[config.mk]
export PLATFORM = asap7
export DESIGN_NAME = power_mode_sequencer
export DESIGN_NICKNAME = d
export VERILOG_FILES = /design/src/rtl/power_pkg.sv /design/src/rtl/rr_arbiter.sv /design/src/rtl/power_mode_sequencer.sv
export SDC_FILE = /design/constraint.sdc
export NUM_CORES = 1
export LEC_CHECK = 0
export ABC_AREA = 1
export BUFFER_PORTS_ARGS = -buffer_cell BUFx2_ASAP7_75t_R
export CORE_UTILIZATION = 60
export CORNER = BC
export CTS_CLUSTER_DIAMETER = 50
export DETAILED_ROUTE_END_ITERATION = 10
export GPL_TIMING_DRIVEN = 0
export PLACE_DENSITY = 0.83
export SLEW_MARGIN = 25
export SYNTH_ARGS = -nofsm -noshare
export SYNTH_HDL_FRONTEND = slang
export SYNTH_SLANG_ARGS = --single-unit
[constraint.sdc]
# times in ps, capacitances in fF
create_clock -name i_clk -period 640 [get_ports i_clk]
set_input_delay 32 -clock i_clk [delete_from_list [all_inputs] [get_ports i_clk]]
set_output_delay 32 -clock i_clk [all_outputs]
set_load 0.5 [all_outputs]
[src/rtl/power_pkg.sv]
// Shared power-mode encodings, sequencer state type and the one-hot check
// used by the power_mode_sequencer slice.
package power_pkg;

  localparam logic [2:0] PWR_OFF   = 3'b000;
  localparam logic [2:0] PWR_TRAIN = 3'b001;
  localparam logic [2:0] PWR_DUEL  = 3'b010;
  localparam logic [2:0] PWR_BULK  = 3'b100;

  typedef enum logic [1:0] {
    ST_OFF    = 2'd0,
    ST_DRAIN  = 2'd1,
    ST_RAMP   = 2'd2,
    ST_ACTIVE = 2'd3
  } state_t;

  function automatic logic is_onehot3(input logic [2:0] v);
    return (v == PWR_TRAIN) || (v == PWR_DUEL) || (v == PWR_BULK);
  endfunction

endpackage

[src/rtl/rr_arbiter.sv]
// Combinational round-robin pick: the lowest request at or above the pointer
// wins (wrapping), and the pointer suggestion is winner+1 mod N.
module rr_arbiter #(
  parameter int N  = 3,
  parameter int PW = (N > 1) ? $clog2(N) : 1
) (
  input  logic [N-1:0]  i_req,
  input  logic [PW-1:0] i_ptr,
  output logic [N-1:0]  o_gnt,
  output logic          o_vld,
  output logic [PW-1:0] o_nxt_ptr
);

  always_comb begin
    int best_d;
    int best;
    int d;
    best_d    = N;
    best      = 0;
    d         = 0;
    o_gnt     = '0;
    o_vld     = 1'b0;
    o_nxt_ptr = i_ptr;
    // distance from the pointer decides priority, so no variable indexing is needed
    for (int i = 0; i < N; i++) begin
      if (i_req[i]) begin
        d = (i >= int'(i_ptr)) ? i - int'(i_ptr) : i + N - int'(i_ptr);
        if (d < best_d) begin
          best_d = d;
          best   = i;
        end
      end
    end
    for (int i = 0; i < N; i++) begin
      if (best_d < N && best == i) begin
        o_gnt[i]  = 1'b1;
        o_vld     = 1'b1;
        o_nxt_ptr = (i == N - 1) ? '0 : PW'(i + 1);
      end
    end
  end

endmodule

[src/rtl/power_mode_sequencer.sv]
// Arbitrates power-mode requests and sequences drain/ramp of the shared
// one-hot power-setting register. Optional feature: BULKHEAD_PREEMPT_EN.
module power_mode_sequencer
  import power_pkg::*;
#(
  parameter int NREQ       = 3,
  parameter int DRAIN_CYC  = 4,
  parameter int SETTLE_CYC = 8
) (
  input  logic              i_clk,
  input  logic              i_rst_n,
  input  logic [NREQ-1:0]   i_req,
  input  logic [3*NREQ-1:0] i_req_mode,
  output logic [NREQ-1:0]   o_gnt,
  output logic [NREQ-1:0]   o_rej,
  output logic [2:0]        o_pow_set,
  output logic              o_pow_ready,
  output logic              o_busy
);

  localparam int PW   = (NREQ > 1) ? $clog2(NREQ) : 1;
  localparam int CMAX = (DRAIN_CYC > SETTLE_CYC) ? DRAIN_CYC : SETTLE_CYC;
  localparam int CW   = $clog2(CMAX + 1);
  localparam logic [CW-1:0] DRAIN_LD  = CW'(DRAIN_CYC - 1);
  localparam logic [CW-1:0] SETTLE_LD = CW'(SETTLE_CYC - 1);

  logic [NREQ-1:0] w_elig, w_arb_req, w_win;
  logic            w_win_vld, w_preempt;
  logic [PW-1:0]   w_nxt_ptr;
  logic [2:0]      w_win_mode;

  state_t          r_state;
  logic [CW-1:0]   r_cnt;
  logic [PW-1:0]   r_ptr;
  logic [2:0]      r_target, r_pow_set;
  logic [NREQ-1:0] r_gnt, r_rej;
  logic            r_pow_ready, r_busy;

  always_comb begin
    w_elig = '0;
    for (int i = 0; i < NREQ; i++)
      w_elig[i] = i_req[i] & is_onehot3(i_req_mode[3*i +: 3]);
  end

  always_comb begin
    w_win_mode = PWR_OFF;
    for (int i = 0; i < NREQ; i++)
      if (w_win[i]) w_win_mode = w_win_mode | i_req_mode[3*i +: 3];
  end

`ifdef BULKHEAD_PREEMPT_EN
  logic [NREQ-1:0] w_bulk;
  always_comb begin
    w_bulk = '0;
    for (int i = 0; i < NREQ; i++)
      w_bulk[i] = w_elig[i] & (i_req_mode[3*i +: 3] == PWR_BULK);
  end
  assign w_arb_req = (|w_bulk) ? w_bulk : w_elig;
  // r_busy is high exactly in DRAIN/RAMP; a bulkhead target is never aborted
  assign w_preempt = r_busy & (|w_bulk) & (r_target != PWR_BULK);
`else
  assign w_arb_req = w_elig;
  assign w_preempt = 1'b0;
`endif

  rr_arbiter #(.N(NREQ), .PW(PW)) u_arb (
    .i_req     (w_arb_req),
    .i_ptr     (r_ptr),
    .o_gnt     (w_win),
    .o_vld     (w_win_vld),
    .o_nxt_ptr (w_nxt_ptr)
  );

  always_ff @(posedge i_clk or negedge i_rst_n) begin
    if (!i_rst_n) begin
      r_state     <= ST_OFF;
      r_cnt       <= '0;
      r_ptr       <= '0;
      r_target    <= PWR_OFF;
      r_pow_set   <= PWR_OFF;
      r_gnt       <= '0;
      r_rej       <= '0;
      r_pow_ready <= 1'b0;
      r_busy      <= 1'b0;
    end else begin
      r_gnt <= '0;
      r_rej <= i_req & ~w_elig;
      case (r_state)
        ST_OFF: if (w_win_vld) begin
          r_gnt     <= w_win;
          r_ptr     <= w_nxt_ptr;
          r_target  <= w_win_mode;
          r_pow_set <= w_win_mode;
          r_busy    <= 1'b1;
          r_cnt     <= SETTLE_LD;
          r_state   <= ST_RAMP;
        end
        ST_ACTIVE: if (w_win_vld) begin
          r_gnt <= w_win;
          r_ptr <= w_nxt_ptr;
          if (w_win_mode != r_pow_set) begin
            r_target    <= w_win_mode;
            r_pow_set   <= PWR_OFF;
            r_pow_ready <= 1'b0;
            r_busy      <= 1'b1;
            r_cnt       <= DRAIN_LD;
            r_state     <= ST_DRAIN;
          end
        end
        ST_DRAIN: begin
          // a retarget keeps the drain count running
          if (w_preempt) begin
            r_gnt    <= w_win;
            r_ptr    <= w_nxt_ptr;
            r_target <= PWR_BULK;
          end
          if (r_cnt == '0) begin
            r_pow_set <= w_preempt ? PWR_BULK : r_target;
            r_cnt     <= SETTLE_LD;
            r_state   <= ST_RAMP;
          end else begin
            r_cnt <= r_cnt - CW'(1);
          end
        end
        ST_RAMP: begin
          if (w_preempt) begin
            r_gnt     <= w_win;
            r_ptr     <= w_nxt_ptr;
            r_target  <= PWR_BULK;
            r_pow_set <= PWR_OFF;
            r_cnt     <= DRAIN_LD;
            r_state   <= ST_DRAIN;
          end else if (r_cnt == '0) begin
            r_pow_ready <= 1'b1;
            r_busy      <= 1'b0;
            r_state     <= ST_ACTIVE;
          end else begin
            r_cnt <= r_cnt - CW'(1);
          end
        end
        default: r_state <= ST_OFF;
      endcase
    end
  end

  assign o_gnt       = r_gnt;
  assign o_rej       = r_rej;
  assign o_pow_set   = r_pow_set;
  assign o_pow_ready = r_pow_ready;
  assign o_busy      = r_busy;

endmodule
---- Word level (Yosys, flattened, before mapping) ----
Index checks and enable logic that the tools add are counted.
word-level totals
  input port bits ......................... 14
  word-level logic and storage cells ...... 135
  flip-flop bits (word level) ............. 22
operators by class
  add/sub/neg operators ................... 7
  bitwise logic cells ..................... 9
  reduce and logical (&&, ||, !) cells .... 23
  magnitude comparators ................... 7
  equality and inequality tests ........... 23
  mux-type cells .......................... 57
operator list
  kind                                                 count
  two-way mux 32 bit                                   12
  < comparator 32 x 3 -> 1 bit, second input constant  2
  < comparator 32 bit                                  2
  == test 32 x 2 -> 1 bit, second input constant       1
  == test 32 x 3 -> 1 bit, second input constant       1
  logical NOT 32 bit                                   1
  two-way mux 3 bit                                    10
  two-way mux 2 bit                                    10
  two-way mux 4 bit                                    5
  one-hot mux 4 bit (4 select lines)                   1
  AND reduction 5 bit                                  3
  two-way mux 1 bit                                    13
  one-hot mux 3 bit (2 select lines)                   2
  AND reduction 4 bit                                  3
  == test 3 x 1 -> 1 bit, second input constant        3
  == test 3 x 2 -> 1 bit, second input constant        3
  == test 3 bit, second input constant                 3
  one-hot mux 3 bit (3 select lines)                   1
  != test 2 bit, second input constant                 4
  one-hot mux 2 bit (4 select lines)                   1
  subtractor 3 x 2 -> 4 bit, first input constant      2
  logical OR 1 bit                                     6
  != test 2 x 1 -> 1 bit, second input constant        3
  OR 3 bit                                             2
  22 further kinds                                     32

---- Longest topological paths before layout ----
Gate-level depths: netlist (run 1).
  depth after elaboration ................. 23
  depth in mapped cells ................... 15
  gate-level depth less buffers ........... 14

---- Modules after synthesis ----
Synthesis (run 1) repeated with hierarchy kept, for this count alone.
unflattened totals
  cells, all modules ...................... 189
  area, all modules ....................... 25.223 µm²
modules (own cells, without submodules)
  module                cells each  area each (µm²)  instances
  power_mode_sequencer  164         22.891           1
  rr_arbiter            25          2.333            1

---- Worst setup path after synthesis (run 1) ----
Ideal clock, no wire load.
  kind .................................... input to register
  from .................................... input port i_req_mode[7]
  to ...................................... register r_cnt[0]
  setup slack ............................. 380.3 ps
  data required time ...................... 625.0 ps
  library setup time ...................... 15.0 ps
  stages .................................. 15
  arrival time ............................ 244.7 ps
  path through ............................ BUFx6f -> NOR2x1 -> NOR2x2 -> NOR2x2 -> NAND2x2 -> NOR2x2 -> AOI21x1 -> NOR2x2 -> NOR2x2 -> NAND2x2 -> OAI21x1 -> NOR2x2 -> AOI21x1 -> NAND2x1 -> NAND2x1
between the ends
  cells in the longest elaborated chain, start to end .. 16
  elaborated cells on any way between the ends .. 30
RTL lines
  what                                                                RTL line                     text
  start: declaration                                                  power_mode_sequencer.sv:13   input logic [3*NREQ-1:0] i_req_mode,
  == test 3 x 1 -> 1 bit or == test 3 x 2 -> 1 bit (tied branches)    power_pkg.sv:18              return (v == PWR_TRAIN) || (v == PWR_DUEL) || (v == PWR_BULK);
  logical OR 1 bit (2 in a row)                                       power_pkg.sv:18
  AND 1 bit                                                           power_mode_sequencer.sv:42   w_elig[i] = i_req[i] & is_onehot3(i_req_mode[3*i +: 3]);
  two-way mux 32 bit                                                  rr_arbiter.sv:26             if (i_req[i]) begin
  < comparator 32 x 3 -> 1 bit or logical NOT 32 bit (tied branches)  rr_arbiter.sv:35             if (best_d < N && best == i) begin
  logical AND 1 bit                                                   rr_arbiter.sv:35
  two-way mux 1 bit                                                   rr_arbiter.sv:35
  two-way mux 3 bit                                                   power_mode_sequencer.sv:48   if (w_win[i]) w_win_mode = w_win_mode | i_req_mode[3*i +: 3];
  OR 3 bit                                                            power_mode_sequencer.sv:48
  two-way mux 3 bit                                                   power_mode_sequencer.sv:48
  OR 3 bit                                                            power_mode_sequencer.sv:48
  two-way mux 3 bit                                                   power_mode_sequencer.sv:48
  != test 3 bit                                                       power_mode_sequencer.sv:101  if (w_win_mode != r_pow_set) begin
  != test 2 bit (no line)                                             n/a
  AND reduction 4 bit (no line) *                                     n/a
  end signal: assignment                                              power_mode_sequencer.sv:122  r_cnt <= r_cnt - CW'(1);
  end signal: assignment                                              power_mode_sequencer.sv:138  r_cnt <= r_cnt - CW'(1);
  end: declaration                                                    power_mode_sequencer.sv:33   logic [CW-1:0] r_cnt;
Mark *: on every way between the ends. The rest lies on a longest branch, timed or not.
A chain may end at the register's enable or synchronous reset.

---- Final worst setup path (run 1) ----
  from .................................... register r_ptr[0]
  to ...................................... register r_cnt[0]
between the ends
  cells in the longest elaborated chain, start to end .. 22
  elaborated cells on any way between the ends .. 47
RTL lines
  what                                               RTL line                     text
  start: declaration                                 power_mode_sequencer.sv:34   logic [PW-1:0] r_ptr;
  start signal: assignment                           power_mode_sequencer.sv:91   r_ptr <= w_nxt_ptr;
  start signal: assignment                           power_mode_sequencer.sv:100  r_ptr <= w_nxt_ptr;
  start signal: assignment                           power_mode_sequencer.sv:114  r_ptr <= w_nxt_ptr;
  subtractor 2 x 2 -> 3 bit (tied with other cells)  rr_arbiter.sv:27             d = (i >= int'(i_ptr)) ? i - int'(i_ptr) : i + N - int'(i_ptr);
  two-way mux 32 bit                                 rr_arbiter.sv:27
  < comparator 32 x 3 -> 1 bit                       rr_arbiter.sv:28             if (d < best_d) begin
  two-way mux 32 bit                                 rr_arbiter.sv:28
  two-way mux 32 bit                                 rr_arbiter.sv:26
  < comparator 32 bit                                rr_arbiter.sv:28
  two-way mux 32 bit                                 rr_arbiter.sv:28
  two-way mux 32 bit                                 rr_arbiter.sv:26
  [... 6 more ...]                                   n/a
  two-way mux 3 bit                                  power_mode_sequencer.sv:48
  OR 3 bit                                           power_mode_sequencer.sv:48
  two-way mux 3 bit                                  power_mode_sequencer.sv:48
  OR 3 bit                                           power_mode_sequencer.sv:48
  two-way mux 3 bit                                  power_mode_sequencer.sv:48
  != test 3 bit                                      power_mode_sequencer.sv:101
  != test 2 bit (no line)                            n/a
  AND reduction 4 bit (no line) *                    n/a
Marks and branches as above.

==> flow_metrics.tcl, run 1 <==
set metrics [dict create \
    status "complete, no violations" \
    post-cts-setup-buffer-count 0 \
    pwr_density_cell_nw_per_um2 9850 \
    swShare 0.516 \
    drt-m2-wl_um 186 \
    grt_overflow 0 \
    synth.ff_latch_count 22 \
    wirelength_um 469 \
    p_leak_nw 16.7 \
    min_period_ps 274 \
    finalHoldViolations 0 \
    netlist.area_leader.share 0.283 \
    worstPathRequired_ps 663 \
    io_pins 25 \
    wl_m3_um 224 \
    start_kind "flip-flop" \
    async_reset_ff_frac 1.00 \
    cp.arrival_ps 297 \
    cp-end-kind "flip-flop" \
    clk-insertion-delay-late_ps 35 \
    clockPowerShare 0.066 \
    via_per_inst 5.92 \
    crit_path_frequent_cell "NOR2x2" \
    yosys_warnings 1 \
    p_int_mw 0.159 \
    p_comb_frac 0.651 \
    synth_area_leader_cell "DFFASRHQNx1" \
    synthCells 242 \
    fin_tns_setup_ps 0 \
    max_freq_mhz 3650 \
    cts_sinks 22 \
    track_usage 0.0772 \
    row_count 25 \
    path_clk_slew_ps 27 \
    fin_skew_ps 2.75 \
    num_antenna_cells 0 \
    cp_slowest_cell "DFFASRHQNx1" \
    layout-drive-gt1-share 0.168 \
    cts_root_buf "BUFx2" \
    max_slew_margin 0.771 \
    min_period_over_period 0.428 \
    yosys-top-cells-area "DFFASRHQNx1 (28%), NAND2x1 (16%), NOR2x1 (7.4%), NOR3x1 (7.1%), INVx1 (6.8%)" \
    die-area_um2 81.0 \
    cts_buffer_depth 2 \
    cts_made_buffers 3 \
    postLayoutCoreUtil 0.710 \
    synthDistinctLibCells 21 \
    die_h_um 9.00 \
    start_util 0.626 \
    critPathKind "reg2reg" \
    vias 1983 \
    htree_levels 1 \
    coreArea_um2 47.0 \
    io_buffers 19 \
    grt_max_degree 23 \
    setup_viol 0 \
    path_max_fanout 7 \
    worst_pin_slew_ps 73.2 \
    grt_pass1_vias 1850 \
    grt_first_pass_wirelength_um 790 \
    wl_per_cell_um 1.40 \
    synthesis.area_um2 29.4 \
    slowest_delay_ps 50 \
    postRouteAntennaNets 0 \
    grt_setup_unrepaired "false" \
    first_pass_iters 2 \
    drt-initial-drc-count 49 \
    cts_resized 0 \
    synth_most_common_cell "NAND2x1" \
    critPathLaunch "r_ptr[0]$_DFFE_PN0P_" \
    yosys-top-cells-count "NAND2x1 (55), INVx1 (46), NOR2x1 (25)" \
    finalMaxSlewViolations 0 \
    areaGrowthSynthToFinish_pct 13.5 \
    hp-class "in2async" \
    vdd_drop_max_mv 1.95 \
    die_w_um 9.00 \
    power_frac_seq 0.284 \
    postSynthAreaPerCell_um2 0.122 \
    cts_tree "built" \
    synth_flop_cell "DFFASRHQNx1" \
    net-switching-power_mw 0.170 \
    wl_m4_um 40 \
    maxCapViolCount 0 \
    gp_congestion 0.515 \
    r2r_start "r_ptr[0]$_DFFE_PN0P_" \
    nNetsFinal 301 \
    worstPathCellList "INVx1, NOR2x1, INVx1, NOR2x2, AOI21x1, NOR2x2, NOR2x2, NAND2x2, OAI21x1, NOR2x2, AOI21x1, NAND2x1, NAND2x1" \
    drc 0 \
    cts_hold_buf 0 \
    synth_seq_area_share 0.283 \
    dpl.hpwl_um 398 \
]
[sequential cells by signal, summed over array words and instances, names as in the netlist]
| name | cells |
|---|---|
| r_ptr | 2 |
| o_pow_ready | 1 |
| o_busy | 1 |
| r_state | 2 |
| o_pow_set | 3 |
| o_rej | 3 |
| r_cnt | 4 |
| o_gnt | 3 |
| r_target | 3 |
[final cells by class]
class                   instances  area [um^2]
fillers                       281         13.6
plain buffers                   5        0.554
well taps                      50         1.46
flip-flops and latches         22         8.34
repair buffers                 19         1.39
clock buffers                   3        0.219
tie cells                      22        0.962
inverters                      46         2.01
multi-input cells             168         18.5
[critical path, delay by kind of cell, from the launching register on]
kind / cells / cell delay, ps
compound gates: 3 / 73
buf+inv: 2 / 27
flops: 1 / 50
simple gates: 8 / 107
[per-stage QoR]
step	setup WS, ps	hold WS, ps	power (mW)	std cells	instance area [um^2]
floorplan	380	15.1	0.281	263	30.3
global placement	354	38.1	0.307	332	33.2
detailed placement	350	38.4	0.310	332	33.2
CTS	367	1.82	0.331	335	33.4
global route	355	1.35	0.343	335	33.4
finish	366	0.946	0.329	335	33.4
[cell usage in the layout (no fill, tap or decap)]
| cell | instances |
|---|---|
| AND2x2 | 5 |
| AND3x1 | 4 |
| AO21x1 | 6 |
| AO22x1 | 3 |
| AOI21x1 | 15 |
| BUFx2 | 22 |
| BUFx3 | 3 |
| BUFx6f | 2 |
| DFFASRHQNx1 | 22 |
| INVx1 | 46 |
| NAND2x1 | 55 |
| NAND2x2 | 4 |
| NAND3x1 | 9 |
| NAND3x2 | 1 |
| NOR2x1 | 25 |
| NOR2x2 | 6 |
| NOR3x1 | 13 |
| NOR3x2 | 1 |
| OA21x2 | 3 |
| OAI21x1 | 17 |
| TIEHIx1 | 22 |
| XOR2x2 | 1 |
[cells by family after synthesis]
| logic type | synth area share |
|---|---|
| other cells | 0.00149 |
| simple gates | 0.454 |
| xor+xnor | 0.00545 |
| compound gates | 0.168 |
| buf+inv | 0.0872 |
| flops | 0.283 |
[routing by layer]
metal,up-vias,track usage,share of wire
M4,17,0.0167,0.085
M2,1071,0.187,0.40
M3,83,0.151,0.48
M6,0,0,0
M1,812,-,-
M7,-,0,0
M5,0,0.0218,0.038
[power groups by stage]
| stage | Sequential, mW | Clock, mW | Combinational, mW |
|---|---|---|---|
| 6_report | 0.0933 | 0.0217 | 0.214 |
| 5_1_grt | 0.0945 | 0.0232 | 0.225 |
| 4_1_cts | 0.0933 | 0.0222 | 0.215 |
| 3_5_place_dp | 0.0948 | 0 | 0.215 |
| 3_3_place_gp | 0.0944 | 0 | 0.212 |
| 2_1_floorplan | 0.0927 | 0 | 0.188 |
[worst paths after layout]
path | endpoint | slack [ps] | cells after the start
worst max register to register | r_cnt[0]$_DFFE_PN0P_ | 366 | 13
min in group i_clk | o_rej[1]$_DFF_PN0_ | 12 | 3
worst min-delay path | r_cnt[0]$_DFFE_PN0P_ | 0.9 | 1
max in group asynchronous | r_ptr[1]$_DFFE_PN0P_ | 620 | 1
worst max-delay path | r_cnt[0]$_DFFE_PN0P_ | 366 | 13
worst min register to register | o_pow_ready$_DFFE_PN0P_ | 38 | 1
Note: power is estimated with default switching activity, not from simulation.
==> run 2, diff against run 1 <==
--- a/config.mk
+++ b/config.mk
@@ -5,14 +5,14 @@
 export SDC_FILE = /design/constraint.sdc
 export NUM_CORES = 1
 export LEC_CHECK = 0
-export ABC_AREA = 1
+export ABC_AREA = 0
 export BUFFER_PORTS_ARGS = -buffer_cell BUFx2_ASAP7_75t_R
-export CORE_UTILIZATION = 60
+export CORE_UTILIZATION = 51
 export CORNER = BC
 export CTS_CLUSTER_DIAMETER = 50
 export DETAILED_ROUTE_END_ITERATION = 10
 export GPL_TIMING_DRIVEN = 0
-export PLACE_DENSITY = 0.83
+export PLACE_DENSITY = 0.77
 export SLEW_MARGIN = 25
 export SYNTH_ARGS = -nofsm -noshare
 export SYNTH_HDL_FRONTEND = slang
==> constraint.sdc (replaced) <==
# times in ps, capacitances in fF
create_clock -name i_clk -period 230 [get_ports i_clk]
set_input_delay 11.5 -clock i_clk [delete_from_list [all_inputs] [get_ports i_clk]]
set_output_delay 11.5 -clock i_clk [all_outputs]
set_load 0.5 [all_outputs]
==> run 2 against run 1 <==
Against the previous run: the flow now finishes with violations (negative setup slack); setup slack worse by 410 ps; clock-buffer cell count stayed put; global-route usage is 0.68 points lower; largest cell class unchanged.
==> flow_metrics.tcl, run 2 <==
set metrics [dict create \
    drc 0 \
    top_usage_layer "M3" \
    use_m4 0.0168 \
    status "finished with violations" \
    start_util 0.528 \
    grt_first_pass_wirelength_um 621 \
    pwr_density_cell_nw_per_um2 31600 \
    synth_seq_area_share 0.399 \
    synth_area_leader_cell "DFFASRHQNx1" \
    wirelength_um 375 \
    cts_made_buffers 3 \
    fin_ws_ps -42.8 \
    min_period_over_period 1.19 \
    max_slew_margin 0.781 \
    fin_area_um2 27.0 \
    io_pins 25 \
    layout-drive-gt1-share 0.403 \
    synth.ff_latch_count 22 \
    async_reset_ff_frac 1.00 \
    critPathKind "reg2reg" \
    die-area_um2 70.6 \
    setup_viol 13 \
    final_common_cell "BUFx2" \
    grt_setup_unrepaired "true" \
    max_freq_mhz 3670 \
    synthCells 153 \
    num_antenna_cells 0 \
    synth_flop_cell "DFFASRHQNx1" \
    hp-class "in2async" \
    htree_levels 1 \
    worst_pin_slew_ps 70.1 \
    min_period_ps 273 \
    row_count 23 \
    place_area_um2 24.9 \
    track_usage 0.0704 \
    cts_sinks 22 \
    cp.arrival_ps 297 \
    wl_per_cell_um 1.40 \
    yosys-top-cells-area "DFFASRHQNx1 (40%), AO21x1 (7.5%), INVx1 (6.5%), OA21x2 (5.9%), AOI21x1 (3.9%)" \
    grt_pass1_vias 1536 \
    gp_congestion 0.461 \
    synth_most_common_cell "INVx1" \
    grt_overflow 0 \
    cts_root_buf "BUFx2" \
    cp-end-kind "flip-flop" \
    worstPathRequired_ps 255 \
    yosys_warnings 1 \
    finalMaxSlewViolations 0 \
    yosys-top-cells-count "INVx1 (31), DFFASRHQNx1 (22), AO21x1 (18)" \
    largest_reg_flops 4 \
    vdd_drop_max_mv 9.67 \
    synthDistinctLibCells 31 \
    areaGrowthSynthToFinish_pct 29.1 \
    dpl.hpwl_um 295 \
    fin_skew_ps 3.37 \
    nNetsFinal 236 \
    m2_usage 0.146 \
    die_h_um 8.40 \
    via_per_inst 5.91 \
    start_kind "flip-flop" \
    whs_ps 1.03 \
    final_cell_mix "BUFx2 (35), INVx1 (31), DFFASRHQNx1 (22), TIEHIx1 (22), AO21x1 (18)" \
    die_w_um 8.40 \
    grt_max_degree 23 \
    path_clk_slew_ps 30 \
    drt-initial-drc-count 18 \
    netlist.area_leader.share 0.399 \
    cts_tree "built" \
    largest-register "r_cnt" \
    clk-insertion-delay-late_ps 36 \
    violations "negative setup slack" \
    postSynthAreaPerCell_um2 0.137 \
    coreArea_um2 39.6 \
    finalHoldViolations 0 \
    path_max_fanout 6 \
    first_pass_iters 3 \
    cts_buffer_depth 2 \
    io_buffers 24 \
    postRouteAntennaNets 0 \
    synthesis.area_um2 20.9 \
    m3_usage 0.147 \
    postLayoutCoreUtil 0.682 \
    p_leak_nw 14.3 \
    vias 1578 \
    maxCapViolCount 0 \
]
run 2: cell count changes after synthesis, sizes merged, moves of 5 or more:
cell / previous run / this run
NOR2: 31 / 4
OA21: 3 / 12
NOR3: 14 / 0
OR3: 0 / 5
OAI21: 17 / 3
XNOR2: 0 / 6
NAND3: 10 / 0
AO21: 6 / 19
AND3: 4 / 9
INV: 46 / 31
NAND2: 59 / 6
AOI21: 15 / 7
run 2: worst paths after layout:
check | to | startpoint | slack [ps] | cells past startpoint
setup / recovery | o_pow_set[0]$_DFFE_PN0P_ | r_ptr[1]$_DFFE_PN0P_ | -43 | 10
min in group i_clk | o_rej[0]$_DFF_PN0_ | i_req_mode[0] | 3 | 3
max in group asynchronous | o_rej[2]$_DFF_PN0_ | i_rst_n | 209 | 3
hold / removal | o_busy$_DFFE_PN0P_ | i_rst_n | 1 | 3
setup reg to reg | o_pow_set[0]$_DFFE_PN0P_ | r_ptr[1]$_DFFE_PN0P_ | -43 | 10
hold reg to reg | r_cnt[3]$_DFFE_PN0P_ | r_cnt[3]$_DFFE_PN0P_ | 39 | 1
run 2: area by class of cell:
cell class,count,area (um^2)
Clock inverter,1,0.0729
Multi-Input combinational cell,96,10.8
Inverter,31,1.36
Fill cell,204,12.6
Sequential cell,22,8.34
Tie cell,22,0.962
Timing Repair Buffer,43,3.47
Clock buffer,3,0.219
Tap cell,46,1.34
Buffer,3,0.437
run 2: routing by layer:
metal | share of wire | up-vias | wire length, um
M1 | - | 622 | -
M2 | 0.36 | 862 | 134
M3 | 0.50 | 74 | 188
M4 | 0.075 | 20 | 28
M5 | 0.061 | 0 | 23
M6 | 0 | 0 | 0
M7 | 0 | - | 0
run 2: power by group:
group          switching (mW)  total [mW]  leakage, nW  internal [mW]
combinational           0.254       0.539         11.6          0.285
clock                  0.0465      0.0669        0.179         0.0204
sequential             0.0357       0.247         2.54          0.212
total                   0.336       0.853         14.3          0.517
run 2: worst max-delay path, stage by stage, from the launching register on:
cell and delay, ps:
DFFASRHQNx1 47, INVx1 13, OA21x2 20, AO211x2 24, AO21x2 17, OA222x2 28, XNOR2x2 25, OR4x2 40
BUFx6f 20, NAND2x2 9, OA21x2 17
run 2: cells by family (layout without fill, tap and decap cells):
kind of cell | count (synthesis) | count (layout) | synth area share
buffers and inverters | 34 | 81 | 0.0858
other | 1 | 22 | 0.00209
XOR/XNOR | 8 | 8 | 0.0635
AND/OR/NAND/NOR | 36 | 36 | 0.161
AO/OA/AOI/OAI | 52 | 52 | 0.288
flip-flops | 22 | 22 | 0.399
run 2: through the flow:
step | worst slack [ps] | TNS, ps | total power, mW | std cells
2_1_floorplan | -35.6 | -366 | 0.675 | 174
3_3_place_gp | -45.7 | -493 | 0.737 | 244
3_5_place_dp | -47.3 | -510 | 0.748 | 244
4_1_cts | -40.8 | -461 | 0.854 | 266
5_1_grt | -47.7 | -541 | 0.883 | 267
6_report | -42.8 | -484 | 0.853 | 267
run 2: timing repair:
item,4_1_cts,5_1_grt
endpoints found under the hold margin,25,1
hold buffers,7,1
cloned,1,0
endpoints found under the setup margin,13,13
pin swaps,9,2
setup buffers,10,0
gates resized for setup,5,0
